## src/rtl/seven_seg_pkg.sv

```systemverilog
// rtl/seven_seg_pkg.sv - shared glyph table and constants for the 7-segment display path
// Shared by the scan driver and the scan capture so both agree on the encoding.
package seven_seg_pkg;

   localparam int NUM_DIGITS = 4;

   localparam int SEG_A  = 0;
   localparam int SEG_B  = 1;
   localparam int SEG_C  = 2;
   localparam int SEG_D  = 3;
   localparam int SEG_E  = 4;
   localparam int SEG_F  = 5;
   localparam int SEG_G  = 6;
   localparam int SEG_DP = 7;

   // gfedcba, active-high
   localparam logic [6:0] SEG_GLYPH_0 = 7'h3F;
   localparam logic [6:0] SEG_GLYPH_1 = 7'h06;
   localparam logic [6:0] SEG_GLYPH_2 = 7'h5B;
   localparam logic [6:0] SEG_GLYPH_3 = 7'h4F;
   localparam logic [6:0] SEG_GLYPH_4 = 7'h66;
   localparam logic [6:0] SEG_GLYPH_5 = 7'h6D;
   localparam logic [6:0] SEG_GLYPH_6 = 7'h7D;
   localparam logic [6:0] SEG_GLYPH_7 = 7'h07;
   localparam logic [6:0] SEG_GLYPH_8 = 7'h7F;
   localparam logic [6:0] SEG_GLYPH_9 = 7'h6F;
   localparam logic [6:0] SEG_GLYPH_A = 7'h77;
   localparam logic [6:0] SEG_GLYPH_B = 7'h7C;
   localparam logic [6:0] SEG_GLYPH_C = 7'h39;
   localparam logic [6:0] SEG_GLYPH_D = 7'h5E;
   localparam logic [6:0] SEG_GLYPH_E = 7'h79;
   localparam logic [6:0] SEG_GLYPH_F = 7'h71;
   localparam logic [6:0] SEG_BLANK   = 7'h00;

   typedef enum logic [1:0] {
      SCAN_IDLE,
      SCAN_SETTLE,
      SCAN_HOLD
   } scan_state_e;

endpackage

```

## src/rtl/seven_seg_decoder.sv

```systemverilog
// rtl/seven_seg_decoder.sv - combinational segment pattern to hex nibble decoder
// Blank and unknown glyphs both read as nibble 0; only unknown ones flag invalid.
module seven_seg_decoder
   import seven_seg_pkg::*;
(
   input  logic [7:0] i_seg,
   output logic [3:0] o_nibble,
   output logic       o_dp,
   output logic       o_blank,
   output logic       o_invalid
);

   always_comb begin
      o_nibble  = 4'h0;
      o_invalid = 1'b0;
      o_dp      = i_seg[SEG_DP];
      o_blank   = (i_seg[SEG_G:SEG_A] == SEG_BLANK);
      case (i_seg[SEG_G:SEG_A])
         SEG_GLYPH_0: o_nibble = 4'h0;
         SEG_GLYPH_1: o_nibble = 4'h1;
         SEG_GLYPH_2: o_nibble = 4'h2;
         SEG_GLYPH_3: o_nibble = 4'h3;
         SEG_GLYPH_4: o_nibble = 4'h4;
         SEG_GLYPH_5: o_nibble = 4'h5;
         SEG_GLYPH_6: o_nibble = 4'h6;
         SEG_GLYPH_7: o_nibble = 4'h7;
         SEG_GLYPH_8: o_nibble = 4'h8;
         SEG_GLYPH_9: o_nibble = 4'h9;
         SEG_GLYPH_A: o_nibble = 4'hA;
         SEG_GLYPH_B: o_nibble = 4'hB;
         SEG_GLYPH_C: o_nibble = 4'hC;
         SEG_GLYPH_D: o_nibble = 4'hD;
         SEG_GLYPH_E: o_nibble = 4'hE;
         SEG_GLYPH_F: o_nibble = 4'hF;
         SEG_BLANK:   o_nibble = 4'h0;
         default:     o_invalid = 1'b1;
      endcase
   end

endmodule

```

## src/rtl/seven_seg_scan_capture.sv

```systemverilog
// rtl/seven_seg_scan_capture.sv - captures a scanned 4-digit 7-segment display back into a 16-bit frame
// Each digit is captured once per scan after its select and segments hold steady.
module seven_seg_scan_capture
   import seven_seg_pkg::*;
#(
   parameter int SETTLE_CYCLES  = 4,
   parameter int TIMEOUT_CYCLES = 1024,
   parameter int SEG_ACTIVE_LOW = 0,
   parameter int SEL_ACTIVE_LOW = 0
) (
   input  logic                    i_clk,
   input  logic                    i_rst,
   input  logic [7:0]              i_LED,
   input  logic [NUM_DIGITS-1:0]   i_digitSelect,
   output logic [4*NUM_DIGITS-1:0] o_value,
   output logic [NUM_DIGITS-1:0]   o_dp,
   output logic [NUM_DIGITS-1:0]   o_blank,
   output logic                    o_error,
   output logic                    o_valid,
   output logic                    o_stale
);

   localparam int SW = $clog2(SETTLE_CYCLES + 1);
   localparam int TW = $clog2(TIMEOUT_CYCLES + 1);
   localparam logic [SW-1:0] SETTLE_MAX  = SW'(SETTLE_CYCLES);
   localparam logic [TW-1:0] TIMEOUT_MAX = TW'(TIMEOUT_CYCLES);
   localparam logic [7:0] SEG_INV = (SEG_ACTIVE_LOW != 0) ? 8'hFF : 8'h00;
   localparam logic [NUM_DIGITS-1:0] SEL_INV = (SEL_ACTIVE_LOW != 0) ? {NUM_DIGITS{1'b1}} : '0;
   localparam logic [NUM_DIGITS-1:0] ALL_DIGITS = {NUM_DIGITS{1'b1}};

   logic [7:0]              led_q, prev_seg_q, seg_n;
   logic [NUM_DIGITS-1:0]   sel_q, prev_sel_q, sel_n;
   scan_state_e             state_q, state_d;
   logic [SW-1:0]           settle_q, settle_d;
   logic [TW-1:0]           timeout_q, timeout_d;
   logic [NUM_DIGITS-1:0]   mask_q, mask_d;
   logic                    stale_q, stale_d;
   logic [4*NUM_DIGITS-1:0] slot_val_q, value_q;
   logic [NUM_DIGITS-1:0]   slot_dp_q, slot_blank_q, slot_err_q;
   logic [NUM_DIGITS-1:0]   dp_q, blank_q;
   logic                    error_q, valid_q;
   logic                    capture, publish, sample_same;
   logic [3:0]              dec_nibble;
   logic                    dec_dp, dec_blank, dec_invalid;

   assign seg_n       = led_q ^ SEG_INV;
   assign sel_n       = sel_q ^ SEL_INV;
   assign sample_same = (sel_n == prev_sel_q) && (seg_n == prev_seg_q);
   assign publish     = (mask_q == ALL_DIGITS);

   seven_seg_decoder u_decoder (
      .i_seg     (seg_n),
      .o_nibble  (dec_nibble),
      .o_dp      (dec_dp),
      .o_blank   (dec_blank),
      .o_invalid (dec_invalid)
   );

   // The cycle that enters SETTLE already counts as the first stable sample.
   always_comb begin
      state_d  = state_q;
      settle_d = settle_q;
      capture  = 1'b0;
      case (state_q)
         SCAN_IDLE: begin
            settle_d = '0;
            if ($onehot(sel_n)) begin
               if (SETTLE_CYCLES <= 1) begin
                  capture  = 1'b1;
                  state_d  = SCAN_HOLD;
                  settle_d = SETTLE_MAX;
               end else begin
                  state_d  = SCAN_SETTLE;
                  settle_d = SW'(1);
               end
            end
         end
         SCAN_SETTLE: begin
            if (!sample_same) begin
               state_d  = SCAN_IDLE;
               settle_d = '0;
            end else if (settle_q == SETTLE_MAX - 1'b1) begin
               capture  = 1'b1;
               state_d  = SCAN_HOLD;
               settle_d = SETTLE_MAX;
            end else begin
               settle_d = settle_q + 1'b1;
            end
         end
         SCAN_HOLD: begin
            if (sel_n != prev_sel_q) begin
               state_d  = SCAN_IDLE;
               settle_d = '0;
            end
         end
         default: begin
            state_d  = SCAN_IDLE;
            settle_d = '0;
         end
      endcase
   end

   // A capture on the timeout cycle keeps the frame alive.
   always_comb begin
      mask_d    = mask_q;
      timeout_d = timeout_q;
      stale_d   = stale_q;
      if (publish) begin
         mask_d  = '0;
         stale_d = 1'b0;
      end
      if (capture) begin
         mask_d    = mask_q | sel_n;
         timeout_d = '0;
      end else begin
         if (timeout_q != TIMEOUT_MAX) begin
            timeout_d = timeout_q + 1'b1;
         end
         if (timeout_q == TIMEOUT_MAX - 1'b1) begin
            mask_d  = '0;
            stale_d = 1'b1;
         end
      end
   end

   always_ff @(posedge i_clk or posedge i_rst) begin
      if (i_rst) begin
         led_q        <= '0;
         sel_q        <= '0;
         prev_seg_q   <= '0;
         prev_sel_q   <= '0;
         state_q      <= SCAN_IDLE;
         settle_q     <= '0;
         timeout_q    <= '0;
         mask_q       <= '0;
         stale_q      <= 1'b0;
         slot_val_q   <= '0;
         slot_dp_q    <= '0;
         slot_blank_q <= '0;
         slot_err_q   <= '0;
         value_q      <= '0;
         dp_q         <= '0;
         blank_q      <= '0;
         error_q      <= 1'b0;
         valid_q      <= 1'b0;
      end else begin
         led_q      <= i_LED;
         sel_q      <= i_digitSelect;
         prev_seg_q <= seg_n;
         prev_sel_q <= sel_n;
         state_q    <= state_d;
         settle_q   <= settle_d;
         timeout_q  <= timeout_d;
         mask_q     <= mask_d;
         stale_q    <= stale_d;
         valid_q    <= publish;
         for (int k = 0; k < NUM_DIGITS; k++) begin
            if (capture && sel_n[k]) begin
               slot_val_q[4*k +: 4] <= dec_nibble;
               slot_dp_q[k]         <= dec_dp;
               slot_blank_q[k]      <= dec_blank;
               slot_err_q[k]        <= dec_invalid;
            end
         end
         if (publish) begin
            value_q <= slot_val_q;
            dp_q    <= slot_dp_q;
            blank_q <= slot_blank_q;
            error_q <= |slot_err_q;
         end
      end
   end

   assign o_value = value_q;
   assign o_dp    = dp_q;
   assign o_blank = blank_q;
   assign o_error = error_q;
   assign o_valid = valid_q;
   assign o_stale = stale_q;

endmodule

```

## config.mk

```make
export PLATFORM = ihp-sg13g2
export DESIGN_NAME = seven_seg_scan_capture
export DESIGN_NICKNAME = d
export VERILOG_FILES = /design/src/rtl/seven_seg_pkg.sv /design/src/rtl/seven_seg_decoder.sv /design/src/rtl/seven_seg_scan_capture.sv
export SDC_FILE = /design/constraint.sdc
export NUM_CORES = 1
export LEC_CHECK = 0
export BUFFER_PORTS_ARGS = -buffer_cell sg13g2_buf_4
export CELL_PAD_IN_SITES_DETAIL_PLACEMENT = 1
export CELL_PAD_IN_SITES_GLOBAL_PLACEMENT = 2
export CORE_ASPECT_RATIO = 2
export CORE_MARGIN = 25
export CORE_UTILIZATION = 45
export DETAILED_ROUTE_END_ITERATION = 8
export PLACE_DENSITY = 0.84
export SLEW_MARGIN = 30
export SYNTH_ARGS = -nofsm -noshare
export SYNTH_HDL_FRONTEND = slang
export SYNTH_SLANG_ARGS = --single-unit
export TNS_END_PERCENT = 5
```

## constraint.sdc

```tcl
create_clock -name i_clk -period 4.75 [get_ports i_clk]
set_input_delay 0.475 -clock i_clk [delete_from_list [all_inputs] [get_ports i_clk]]
set_output_delay 0.475 -clock i_clk [all_outputs]
set_load 0.1 [all_outputs]
```

* Yosys cells after proc, flatten, opt, wreduce, memory -nomap -nowiden *
Cells that the tools add are included.

storage, ports and cells
  flip-flop bits (word level) = 99
  input port bits = 14
  output and inout port bits = 27
  word-level logic and storage cells = 100

operators by class
  $add $sub $neg = 5
  eq/ne operators = 29
  muxes and demuxes = 23
  bitwise gates (word level) = 1
  reduce and logical (&&, ||, !) cells = 12

operators with widths
  cell                                                                     number
  7-bit equality test, second input constant                               12
  4-bit case mux with 15 select lines                                      1
  11-bit two-way mux                                                       2
  17-bit OR reduction                                                      1
  7-bit by 3-bit equality test with 1-bit output, second input constant    2
  7-bit by 6-bit equality test with 1-bit output, second input constant    2
  4-bit two-way mux                                                        3
  11-bit by 1-bit adder with 11-bit output, second input constant          1
  11-bit by 10-bit equality test with 1-bit output, second input constant  1
  11-bit != test, second input constant                                    1
  3-bit two-way mux                                                        3
  3-bit case mux with 3 select lines                                       1
  8-bit equality test                                                      1
  1-bit two-way mux                                                        8
  2-bit two-way mux                                                        4
  7-bit logical NOT                                                        1
  2-bit case mux with 3 select lines                                       1
  1-bit logical AND                                                        5
  1-bit by 1-bit adder with 2-bit output                                   2
  4-bit equality test                                                      1
  4-bit equality test, second input constant                               1
  2-bit != test, second input constant                                     2
  4-bit != test                                                            1
  4-bit bitwise OR                                                         1
  12 further kinds                                                         12

* Longest topological paths before layout *
Gate-level depths: netlist of run 1.

  depth in word-level cells = 5
  mapped depth = 9
  depth with buffers taken out = 6

* Hierarchy *
A second synthesis of run 1 with hierarchy kept.

unflattened totals
  cells, all modules = 333
  area total of the unflattened synthesis = 7,645.8 sq um

by module, submodules not included
  module                  times used  cells an instance  area an instance (sq um)  seq. area each (sq um)
  seven_seg_scan_capture  1           266                6,992.7                   4,849.9
  seven_seg_decoder       1           67                 653.1                     0.0

* Least setup slack after synthesis of run 1 *
No wires, ideal clock.

  path type = flip-flop to flip-flop
  start = reg led_q[6]
  end = reg slot_val_q[1]
  arrival = 1.225 ns
  data required time = 4.632 ns
  setup slack = 3.407 ns
  cell stages (with the launch flop) = 10
  path buffers = 3
  cells stage by stage = dfrbpq_1 > buf_16 > xnor2_1 > nand4_1 > or4_1 > buf_4 > nor2_2 > buf_8 > nand2_2 > mux2_1

between the ends
  word-level cells in the longest chain between the ends = 5
  elaborated cells on any way between the ends = 21
  those cells by class = eq/ne (16); mux (3); reduce/logical (2)

ends and longest elaborated chain
  what                             line                           text
  from (decl)                      seven_seg_scan_capture.sv:31   logic [7:0] led_q, prev_seg_q, seg_n;
  from (signal assigned)           seven_seg_scan_capture.sv:147  led_q <= i_LED;
  8-bit equality test              seven_seg_scan_capture.sv:48   assign sample_same = (sel_n == prev_sel_q) && (seg_n == prev_seg_q);
  1-bit logical AND                seven_seg_scan_capture.sv:48
  1-bit two-way mux                seven_seg_scan_capture.sv:79   if (!sample_same) begin
  1-bit two-way mux                seven_seg_scan_capture.sv:64   case (state_q)
  1-bit logical AND                seven_seg_scan_capture.sv:158  if (capture && sel_n[k]) begin
  to (signal, indexed assignment)  seven_seg_scan_capture.sv:159  slot_val_q[4*k +: 4] <= dec_nibble;
  to (decl)                        seven_seg_scan_capture.sv:38   logic [4*NUM_DIGITS-1:0] slot_val_q, value_q;

Parallel ways exist; a longest one is shown, timed or not.
A chain may end at the register's enable or synchronous reset.

* Worst setup path after layout of run 1 *
  start = reg sel_q[2] (netlist: sel_n[2])
  end = reg slot_val_q[13]

between the ends
  word-level cells in the longest chain between the ends = 5

ends and longest elaborated chain
  what                    line                           text
  from (decl)             seven_seg_scan_capture.sv:32   logic [NUM_DIGITS-1:0] sel_q, prev_sel_q, sel_n;
  from (signal assigned)  seven_seg_scan_capture.sv:148  sel_q <= i_digitSelect;
  4-bit equality test     seven_seg_scan_capture.sv:48
  1-bit logical AND       seven_seg_scan_capture.sv:48
  1-bit two-way mux       seven_seg_scan_capture.sv:79
  1-bit two-way mux       seven_seg_scan_capture.sv:64
  1-bit logical AND       seven_seg_scan_capture.sv:158

No other way between the ends.

==> results by group, run 1 <==
Finish
  – Fin nets: 443
  – Syn-to-layout area delta: 19.60%
  – Share of cells above drive strength 1: 0.1545
  – Final Util: 0.5487
  – Fin cells: 440
  – Fin area: 9079 µm²
  – Diodes inserted: 0

Floorplanning
  – Tapcell count: 0
  – Die Ht: 233.7 µm
  – DIE WIDTH: 141.8 µm
  – I/O pin cnt: between 40 and 50
  – Total core area: 16,550 µm²
  – Row count: 48
  – Die footprint: around 33,000 µm²
  – Starting Density: 0.4588

Setup path
  – Crit Path Max Fanout: 7
  – Worst Path Required: around 4.9 ns
  – R2r setup slk: 2.94 ns
  – CP delay by family, top: simple AND/OR/NAND/NOR gates
  – Reg-to-Reg End: slot_val_q[13]
  – CP peak stage delay: 0.32 ns
  – Kind of end point of the critical path: flop
  – Crit-path cells: xnor2_1, nand4_1, or4_1, nor2_2, buf_1, nand2_1, mux2_1
  – Critical path arrival: a little under 2 ns
  – Slowest CP cell: or4_1
  – CP Class: reg -> reg
  – Startpoint types: flop
  – Worst-case reg-to-reg path depth: 7
  – Worst Path Buf+Inv: 1
  – Reg2Reg Launch Point: sel_n[2]

Timing
  – Setup TNS: 0 ns
  – Slew Viols, Final: 0
  – Final setup slack of the worst path: 2.940 ns
  – Max-fanout violation count: 1
  – Final setup vio count: 0
  – Slew @ Worst Pin: 0.4115 ns
  – RSZ-0062 raised after global routing: no
  – Setup Skew: 0.007666 ns
  – Max Fclk: 552.3 MHz
  – Total count of hold-check failures in the final report: 0
  – Tcrit/Tclk final: 0.3812
  – Period minus WS final: 1.810 ns
  – Headroom to the max-slew limit: 0.8359
  – Final hold slack: around 0.27 ns

CTS
  – Htree depth: 4
  – CTS hold repair buffers: 0
  – Sink Count: 99
  – Clk buf depth: 2
  – Clock Latency Late Sink: roughly 0.30 ns
  – CTS tree: built
  – Post-CTS Setup Repair Bufs: 0
  – Post-CTS sizing: 0
  – Clock-pin transition on the worst setup and hold timing paths: 0.03 ns
  – Clk root buf: buf_8
  – Total CTS buffers: 17

Synth
  – XOR/XNOR Fraction of Synth Area: 0.04398
  – Simple-gate area share of the yosys netlist: 0.1467
  – Area leader, netlist: dfrbpq_1
  – Yosys warns: 1
  – Compound-cell area share of the yosys netlist: 0.05975
  – Synth Flop Type: dfrbpq_1
  – Avg Inst Size Synth: 21.88 µm²
  – Netlist Area Pre-Place: 7591 µm²
  – Mux contribution to synthesized area: 0.07887
  – Net count after synthesis: 361
  – Syn Inst Count: 347
  – Count leader, synth: dfrbpq_1
  – Main area contributors after synthesis: dfrbpq_1 (64%), mux2_1 (7.9%), o21ai_1 (4.2%)
  – Main combinational cell family by area after synthesis: simple AND/OR/NAND/NOR gates
  – Post-synth cell types: 34
  – Seq/Total Area, Yosys: 0.6389
  – Yosys top cell area share: 0.6389
  – Yosys reg bits: 99
  – Top cells by count, synth: dfrbpq_1 (99), o21ai_1 (35), mux2_1 (33)

Global routing
  – Global-route usage over all layers: 0.05963
  – First-pass GRT wire length: 21,380 µm
  – Largest net degree at the start of global routing: 17
  – Initial antenna violation count: 0
  – GRT Residual Overflow: 0
  – Vias in the first global route: 2,996

Drt
  – Via density: 6.366
  – Routed Metal4 length: 207 µm
  – Routed wl Metal3: 5044 µm
  – Drt first pass iters: 4
  – DRC viols: 0
  – DRT Wirelength: between 10,000 and 15,000 µm
  – Iter 0 DRT Violations: 156
  – Wire per inst: 30.02 µm
  – WL Metal2: 7958 µm
  – Routed via count: about 2,800
  – Final ANT Viol Nets: 0

Placed design
  – Post-detail-place hpwl: 10,140 µm
  – Port buffer count: 40
  – Pre-CTS WS: 2.942 ns
  – Placed cell areas: 8259 µm²
  – Dpl cells: ~400
  – Gpl congestion: 0.5032

Power
  – Sw Pwr: 0.2840 mW
  – Worst IR Drop VDD: 3.421 mV
  – Total internal power: 1.660 mW
  – Power density cells: between 200 and 250 nW/µm²
  – Total power: 1.944 mW
  – Leakage: 488.5 nW
  – Part of the power in registers: 0.585
  – Clock network fraction of total power: 0.392
  – Comb pwr share: 0.024
  – Switching part of the total: 0.1461

Status
  – Status: complete, but fails checks
  – Violated checks: fanout limit

Worst hold path
  – Hold Startpoint: i_LED[7]
  – WHS Endpoint: led_q[7]
  – Hold Path Cell Cnt: 1
  – Hold Path Class: in -> reg

Job
  – MaxCap Viol Count: 0
==> final cells by class <==
cell class | instances | area, µm²
repair buffers | 77 | 849.1
clock buffers | 17 | 749.3
fillers | 1022 | 7468
clock inverters | 13 | 70.76
multi-input cells | 223 | 2500
inverters | 11 | 59.88
flip-flops and latches | 99 | 4850
==> metal layers <==
metal,global-route usage,part of all wire
Metal4,0.001945,0.016
Metal5,0,0
Metal2,0.1652,0.60
Metal3,0.08085,0.38
==> power groups by stage <==
| stage | Sequential [mW] | Combinational [mW] | Clock, mW |
|---|---|---|---|
| after floorplan | 1.15 | 0.0302 | 0 |
| after global placement | 1.15 | 0.0456 | 0 |
| after detailed placement | 1.15 | 0.0469 | 0 |
| after CTS | 1.14 | 0.0473 | 0.774 |
| after global routing | 1.14 | 0.0523 | 0.805 |
| final | 1.14 | 0.0465 | 0.761 |
==> registers in the layout (all words and copies together) (netlist names), 8 cells and up <==
| signal | cells |
|---|---|
| led_q | 8 |
| timeout_q | 11 |
| prev_seg_q | 8 |
| o_value | 16 |
| slot_val_q | 16 |
==> cells by family after synthesis <==
family          count (synthesis)
simple gates                  119
flops                          99
compound gates                 48
mux                            33
buf+inv                        25
xor+xnor                       23
==> worst max-delay path by stage <==
stage / from / end / cells past startpoint
2_1_floorplan: i_rst / led_q[0] / 1
3_3_place_gp: led_q[7] / slot_val_q[13] / 7
3_5_place_dp: i_rst / sel_n[0] / 6
4_1_cts: led_q[6] / slot_val_q[13] / 7
5_1_grt: sel_n[2] / slot_val_q[13] / 7
6_report: sel_n[2] / slot_val_q[13] / 7
==> placed cells by master, fill, tap and decap left out, types with 16 or more instances in the layout <==
cell type  instances
dfrbpq_1          99
buf_4             40
buf_1             37
o21ai_1           35
mux2_1            33
nand2_1           32
inv_1             24
xnor2_1           17
nor2_1            16
buf_16            16
No activity file was read; power rests on OpenSTA's default activity.
==> run 2: changes to the inputs <==
CORE_UTILIZATION = 38   (was 45)
PLACE_DENSITY = 0.75   (was 0.84)
clock period = 1.5 ns   (was 4.75 ns; I/O delays follow)
==> run 2 against run 1 <==
Compared with the run above:
- the flow still finishes with violations (fanout limit)
- via count increased by 2.2%
- count of clock-buffer cells in the layout stayed put
- global-route usage down 0.66 points
- sequential power rose to 3.1 times the previous value
- sequential cell count did not move
- worst setup slack got worse by 2.8 ns
- routed wire length grew 0.77%
- combinational power increased to 4.1 times the previous value
- largest power group unchanged
- highest routed layer unchanged
==> results by group, run 2 (synthesis results as in run 1) <==
Status
  – Status: complete, but fails checks
  – Violated checks: fanout limit

Placed design
  – Port buffer count: 40 (unchanged)
  – Dpl cells: 429 (+4.6%)
  – Gpl congestion: 0.5178 (+2.9%)
  – Pre-CTS WS: -0.002505 ns (-2.945 ns)
  – Post-detail-place hpwl: 10,450 µm (+3.0%)

Drt
  – Drt first pass iters: 4 (unchanged)
  – Via density: 6.040 (-5.1%)
  – Iter 0 DRT Violations: 131 (-16%)
  – Final ANT Viol Nets: 0 (unchanged)
  – Wire per inst: 28.08 µm (-6.5%)
  – DRT Wirelength: 13,310 µm (+0.77%)
  – Routed via count: 2,863 (+2.2%)
  – DRC viols: 0 (unchanged)

Timing
  – Final setup slack of the worst path: 0.1250 ns (-2.814 ns)
  – Total count of hold-check failures in the final report: 0 (unchanged)
  – Slew @ Worst Pin: 0.4090 ns (-0.002435 ns)
  – Slew Viols, Final: 0 (unchanged)
  – Final setup vio count: 0 (unchanged)
  – Period minus WS final: 1.375 ns (-0.4355 ns)
  – Max-fanout violation count: 1 (unchanged)
  – Headroom to the max-slew limit: 0.8369 (+0.0009710)
  – RSZ-0062 raised after global routing: yes
  – Setup Skew: 0.008306 ns (+0.0006400 ns)
  – Tcrit/Tclk final: 0.9166 (+0.5355)
  – Max Fclk: 727.3 MHz (+32%)

Finish
  – Fin cells: 474 (+7.7%)
  – Commonest non-fill, non-tap cell in the layout: dfrbpq_1
  – Diodes inserted: 0 (unchanged)
  – Syn-to-layout area delta: 24.74%
  – Share of cells above drive strength 1: 0.1667 (+0.01212)
  – Fin nets: 477 (+7.7%)
  – Fillcell total: 1,248 (+22%)
  – Most frequent cells in the layout: dfrbpq_1 (99), buf_1 (50), buf_4 (41), o21ai_1 (35), mux2_1 (33)
  – Final Util: 0.4849 (-0.06383)

Setup path
  – Reg-to-Reg End: slot_val_q[5]
  – CP delay by family, top: simple AND/OR/NAND/NOR gates
  – Slowest CP cell: or4_1
  – CP peak stage delay: 0.22 ns (-0.10 ns)
  – Crit-path cells: xnor2_1, nand4_1, buf_1, or4_1, nor2_2, buf_1, nand2_2, mux2_1
  – Kind of end point of the critical path: flop
  – Worst Path Required: 1.68 ns (-3.25 ns)
  – Worst Path Buf+Inv: 2 (+1)
  – Critical path arrival: 1.55 ns (-0.44 ns)
  – Startpoint types: flop
  – CP most frequent cell: buf_1
  – CP Class: reg -> reg
  – Worst-case reg-to-reg path depth: 8 (+1)
  – Reg2Reg Launch Point: sel_n[2]
  – R2r setup slk: 0.13 ns (-2.81 ns)
  – Crit Path Max Fanout: 4 (-3)

Floorplanning
  – Die Ht: 249.9 µm (+6.9%)
  – Die footprint: 37,470 µm² (+13%)
  – DIE WIDTH: 149.9 µm (+5.7%)
  – Tapcell count: 0 (unchanged)
  – Row count: 52 (+8.3%)
  – Total core area: 19,530 µm² (+18%)
  – I/O pin cnt: 41 (unchanged)
  – Starting Density: 0.3887 (-0.07007)

CTS
  – Htree depth: 4 (unchanged)
  – Clk root buf: buf_8
  – Clock Latency Late Sink: 0.30 ns (about the same)
  – Sink Count: 99 (unchanged)
  – Clk buf depth: 2 (unchanged)
  – CTS tree: built
  – Total CTS buffers: 17 (unchanged)
  – Clock-pin transition on the worst setup and hold timing paths: 0.03 ns (about the same)

Power
  – Power density cells: 652.9 nW/µm² (+200%)
  – Total power: 6.183 mW (+220%)
  – Leakage: 657.7 nW (+35%)
  – Worst IR Drop VDD: 6.312 mV (+84%)

Global routing
  – Vias in the first global route: 3,098 (+3.4%)
  – GRT Residual Overflow: 0 (unchanged)
  – Initial antenna violation count: 0 (unchanged)
  – Largest net degree at the start of global routing: 17 (unchanged)
  – Global-route usage over all layers: 0.05300 (-0.006625)
  – First-pass GRT wire length: 21,540 µm (+0.71%)

Worst hold path
  – Hold Path Class: in -> async

Job
  – MaxCap Viol Count: 0 (unchanged)
==> run 2: cell types whose count changed in the layout (fill, tap and decap cells not counted), sizes merged <==
cell / change
buf: +22
dlygate4sd3: +12
==> run 2: stage by stage <==
stage / hold slack (ns) / instance area, µm² / TNS, ns
2_1_floorplan: 0.1822 / 7593 / 0
3_3_place_gp: 0.2417 / 8406 / 0
3_5_place_dp: 0.2419 / 8406 / -0.002505
4_1_cts: 0.09277 / 9424 / 0
5_1_grt: 0.09791 / 9469 / -0.01559
6_report: 0.1167 / 9469 / 0
==> run 2: worst max path at each step <==
| stage | startpoint | end | slack [ns] | cells past startpoint |
|---|---|---|---|---|
| after global routing | led_q[0] | slot_val_q[9] | -0.009 | 7 |
| after global placement | led_q[6] | o_stale | 0.04 | 7 |
| final | sel_n[2] | slot_val_q[5] | 0.13 | 8 |
| after detailed placement | led_q[6] | slot_val_q[12] | -0.003 | 8 |
| after floorplan | led_q[6] | slot_val_q[1] | 0.16 | 9 |
| after CTS | led_q[6] | slot_val_q[12] | 0.01 | 8 |
==> run 2: area by class of cell <==
| class | instances | area (µm²) | area share |
|---|---|---|---|
| clock buffer | 17 | 749.3 | 0.07913 |
| clock inverter | 13 | 70.76 | 0.007473 |
| inverter | 11 | 61.69 | 0.006515 |
| multi-input combinational | 223 | 2511 | 0.2652 |
| timing repair buffer | 111 | 1227 | 0.1295 |
| sequential | 99 | 4850 | 0.5122 |
==> run 2: power by group <==
part | internal, mW | switching (mW)
clock | 1.62 | 0.782
sequential | 3.58 | 0.0130
combinational | 0.0845 | 0.106
total | 5.28 | 0.901
==> run 2: worst register-to-register path: stages (launching register included) <==
cell and delay, ns:
dfrbpq_1 0.20, xnor2_1 0.11, nand4_1 0.12, buf_1 0.12
or4_1 0.22, nor2_2 0.11, buf_1 0.12, nand2_2 0.11
mux2_1 0.16
==> run 2: per-layer routing <==
layer   vias to the layer above  wire (µm)  share of wire  track usage
Metal1                     1535          -              -            -
Metal2                     1299       8068           0.61       0.1492
Metal3                       29       5103           0.38      0.07103
Metal4                        0        139          0.010            0
Metal5                        -          0              0            0
==> run 2: repair_timing <==
item | 4_1_cts | 5_1_grt
endpoints found under the setup margin | 9 | 23
endpoints found under the hold margin | 12 | 0
setup buffers | 0 | 3
pin swaps | 1 | 4
resized for setup | 1 | 4
hold buffers | 12 | 0
==> run 3: changes to the inputs <==
SLEW_MARGIN = not set   (was 30)
clock period = 1.1 ns   (was 1.5 ns; I/O delays follow)
==> run 3 against run 2 <==
Compared with the run above:
- the flow finishes with violations (fanout limit, setup timing)
- sequential power increased by 36%
- design area rose by 5.6%
- sequential cell count unchanged
- cell count rose by 9.5%
- critical path depth stayed put
- worst setup slack worse by 0.38 ns
- combinational power is 53% higher
- power is 38% higher
- die area is the same
- core utilization is 2.7 points higher
- register-to-register slack got worse by 0.38 ns
- largest power group unchanged
- highest routed layer unchanged
==> results by group, run 3 (synthesis results as in run 1) <==
Finish
  – Most frequent cells in the layout: dfrbpq_1 (95), buf_1 (67), buf_4 (49), o21ai_1 (35), mux2_1 (33)
  – Diodes inserted: 0 (unchanged)
  – Fin nets: 520 (+9.0%)
  – Commonest non-fill, non-tap cell in the layout: dfrbpq_1
  – Syn-to-layout area delta: 31.76%
  – Share of cells above drive strength 1: 0.2216 (+0.05491)
  – Fin area: 10,000 µm² (+5.6%)
  – Fillcell total: 1,232 (-1.3%)

Timing
  – Max Fclk: 736.6 MHz (+1.3%)
  – Final setup slack of the worst path: -0.2576 ns (-0.3827 ns)
  – Period minus WS final: 1.358 ns (-0.01734 ns)
  – Total count of hold-check failures in the final report: 0 (unchanged)
  – Slew Viols, Final: 0 (unchanged)
  – Setup Skew: 0.01844 ns (+0.01013 ns)
  – Tcrit/Tclk final: 1.234 (+0.3176)
  – Max-fanout violation count: 1 (unchanged)
  – Headroom to the max-slew limit: 0.9076 (+0.07071)
  – Setup TNS: -6.303 ns (-6.303 ns)
  – Slew @ Worst Pin: 0.2317 ns (-0.1773 ns)
  – Final setup vio count: 40 (+40)
  – RSZ-0062 raised after global routing: yes
  – Final hold slack: 0.1697 ns (+0.05307 ns)

Floorplanning
  – DIE WIDTH: 149.9 µm (unchanged)
  – Die footprint: 37,470 µm² (unchanged)
  – Tapcell count: 0 (unchanged)
  – Die Ht: 249.9 µm (unchanged)
  – Total core area: 19,530 µm² (unchanged)
  – Row count: 52 (unchanged)
  – I/O pin cnt: 41 (unchanged)
  – Starting Density: 0.3887 (unchanged)

CTS
  – Clock Latency Late Sink: 0.30 ns (about the same)
  – Sink Count: 99 (unchanged)
  – Clock-pin transition on the worst setup and hold timing paths: 0.03 ns (about the same)
  – Clk buf depth: 2 (unchanged)
  – CTS tree: built
  – Clk root buf: buf_8
  – Htree depth: 4 (unchanged)
  – Total CTS buffers: 17 (unchanged)

Global routing
  – Initial antenna violation count: 0 (unchanged)
  – Metal2 GRT Util: 0.1549 (+0.005631)
  – First-pass GRT wire length: 22,160 µm (+2.9%)
  – Vias in the first global route: 3,287 (+6.1%)
  – Metal3 usage: 0.07151 (+0.0004793)
  – Global-route usage over all layers: 0.05438 (+0.001379)
  – GRT Residual Overflow: 0 (unchanged)
  – Most Crowded Layer GR: Metal2
  – Largest net degree at the start of global routing: 17 (unchanged)
  – Metal4 Resource Use GR: 0 (unchanged)

Setup path
  – Reg2Reg Launch Point: led_q[7]
  – Reg-to-Reg End: slot_val_q[5]
  – Critical path arrival: 1.54 ns (about the same)
  – Worst-case reg-to-reg path depth: 8 (unchanged)
  – CP Class: reg -> reg
  – Startpoint types: flop
  – Crit Path Max Fanout: 5 (+1)
  – Kind of end point of the critical path: flop
  – Worst Path Required: 1.28 ns (-0.40 ns)
  – R2r setup slk: -0.26 ns (-0.38 ns)

Power
  – Clock network fraction of total power: 0.390 (about the same)
  – Power density cells: 850.3 nW/µm² (+30%)
  – Leakage: 624.4 nW (-5.1%)
  – Part of the power in registers: 0.575 (-0.005)
  – Comb pwr share: 0.034 (+0.003)
  – Sw Pwr: 1.253 mW (+39%)
  – Switching part of the total: 0.1473 (+0.001620)
  – Worst IR Drop VDD: 13.31 mV (+110%)
  – Total internal power: 7.252 mW (+37%)

Placed design
  – Port buffer count: 40 (unchanged)
  – Post-detail-place hpwl: 10,820 µm (+3.6%)
  – Gpl congestion: 0.5082 (-1.9%)
  – Placed cell areas: 8872 µm² (+5.5%)

Drt
  – Final ANT Viol Nets: 0 (unchanged)
  – Routed via count: 3,036 (+6.0%)
  – DRC viols: 0 (unchanged)
  – Via density: 5.850 (-3.2%)
  – Wire per inst: 26.96 µm (-4.0%)
  – Drt first pass iters: 4 (unchanged)
  – Iter 0 DRT Violations: 156 (+19%)
  – DRT Wirelength: 13,990 µm (+5.1%)

Status
  – Violated checks: fanout limit, setup timing
  – Status: complete, but fails checks

Job
  – MaxCap Viol Count: 0 (unchanged)

Worst hold path
  – Hold Path Class: in -> async
==> run 3: per-stage QoR <==
stage | power (mW) | instances | setup WS (ns) | utilization
2_1_floorplan | 5.076 | 347 | -0.1667 | -
3_3_place_gp | 5.190 | 472 | -0.2030 | 0.4539
3_5_place_dp | 5.196 | 473 | -0.2510 | 0.4543
4_1_cts | 8.566 | 519 | -0.2412 | 0.5101
5_1_grt | 8.740 | 519 | -0.3321 | 0.5122
6_report | 8.506 | 519 | -0.2576 | 0.5122
==> run 3: worst max path at each step <==
stage / from / to
after global placement: led_q[5] / slot_val_q[1]
after global routing: led_q[7] / slot_val_q[5]
after detailed placement: led_q[2] / slot_err_q[1]
after CTS: led_q[3] / slot_val_q[5]
after floorplan: sel_n[2] / slot_val_q[1]
final: led_q[7] / slot_val_q[5]
==> run 3: power groups by stage <==
| stage | sequential [mW] | clock (mW) | combinational, mW |
|---|---|---|---|
| after floorplan | 4.94 | 0 | 0.131 |
| after global placement | 4.94 | 0 | 0.253 |
| after detailed placement | 4.94 | 0 | 0.258 |
| after CTS | 4.89 | 3.38 | 0.293 |
| after global routing | 4.90 | 3.52 | 0.322 |
| final | 4.89 | 3.32 | 0.291 |
==> run 3: layout make-up <==
cell class	count	area, µm²	area share
Sequential cell	99	4857	0.4856
Timing Repair Buffer	154	1706	0.1705
Inverter	11	65.32	0.006530
Clock inverter	13	70.76	0.007074
Multi-Input combinational cell	223	2540	0.2539
Clock buffer	19	763.9	0.07636
==> run 3: worst max-delay path, stage by stage, from the launching register on <==
cell      delay [ns]
dfrbpq_1        0.18
xnor2_1         0.10
nand4_1         0.13
buf_4           0.12
or4_1           0.21
nor2_2          0.11
buf_8           0.11
nand2_2         0.10
mux2_1          0.17
==> run 3: per-layer routing <==
layer / share of wire / routed length [µm]
Metal5: 0 / 0
Metal4: 0.017 / 236
Metal3: 0.36 / 5087
Metal2: 0.62 / 8669
==> run 3: what timing repair did <==
action                                  CTS  global route
pin swaps                                 7             6
endpoints found under the setup margin   45            47
resized for setup                         6             6
hold buffers                             12             0
setup buffers                             2             0
hold endpoints to repair                 12             0
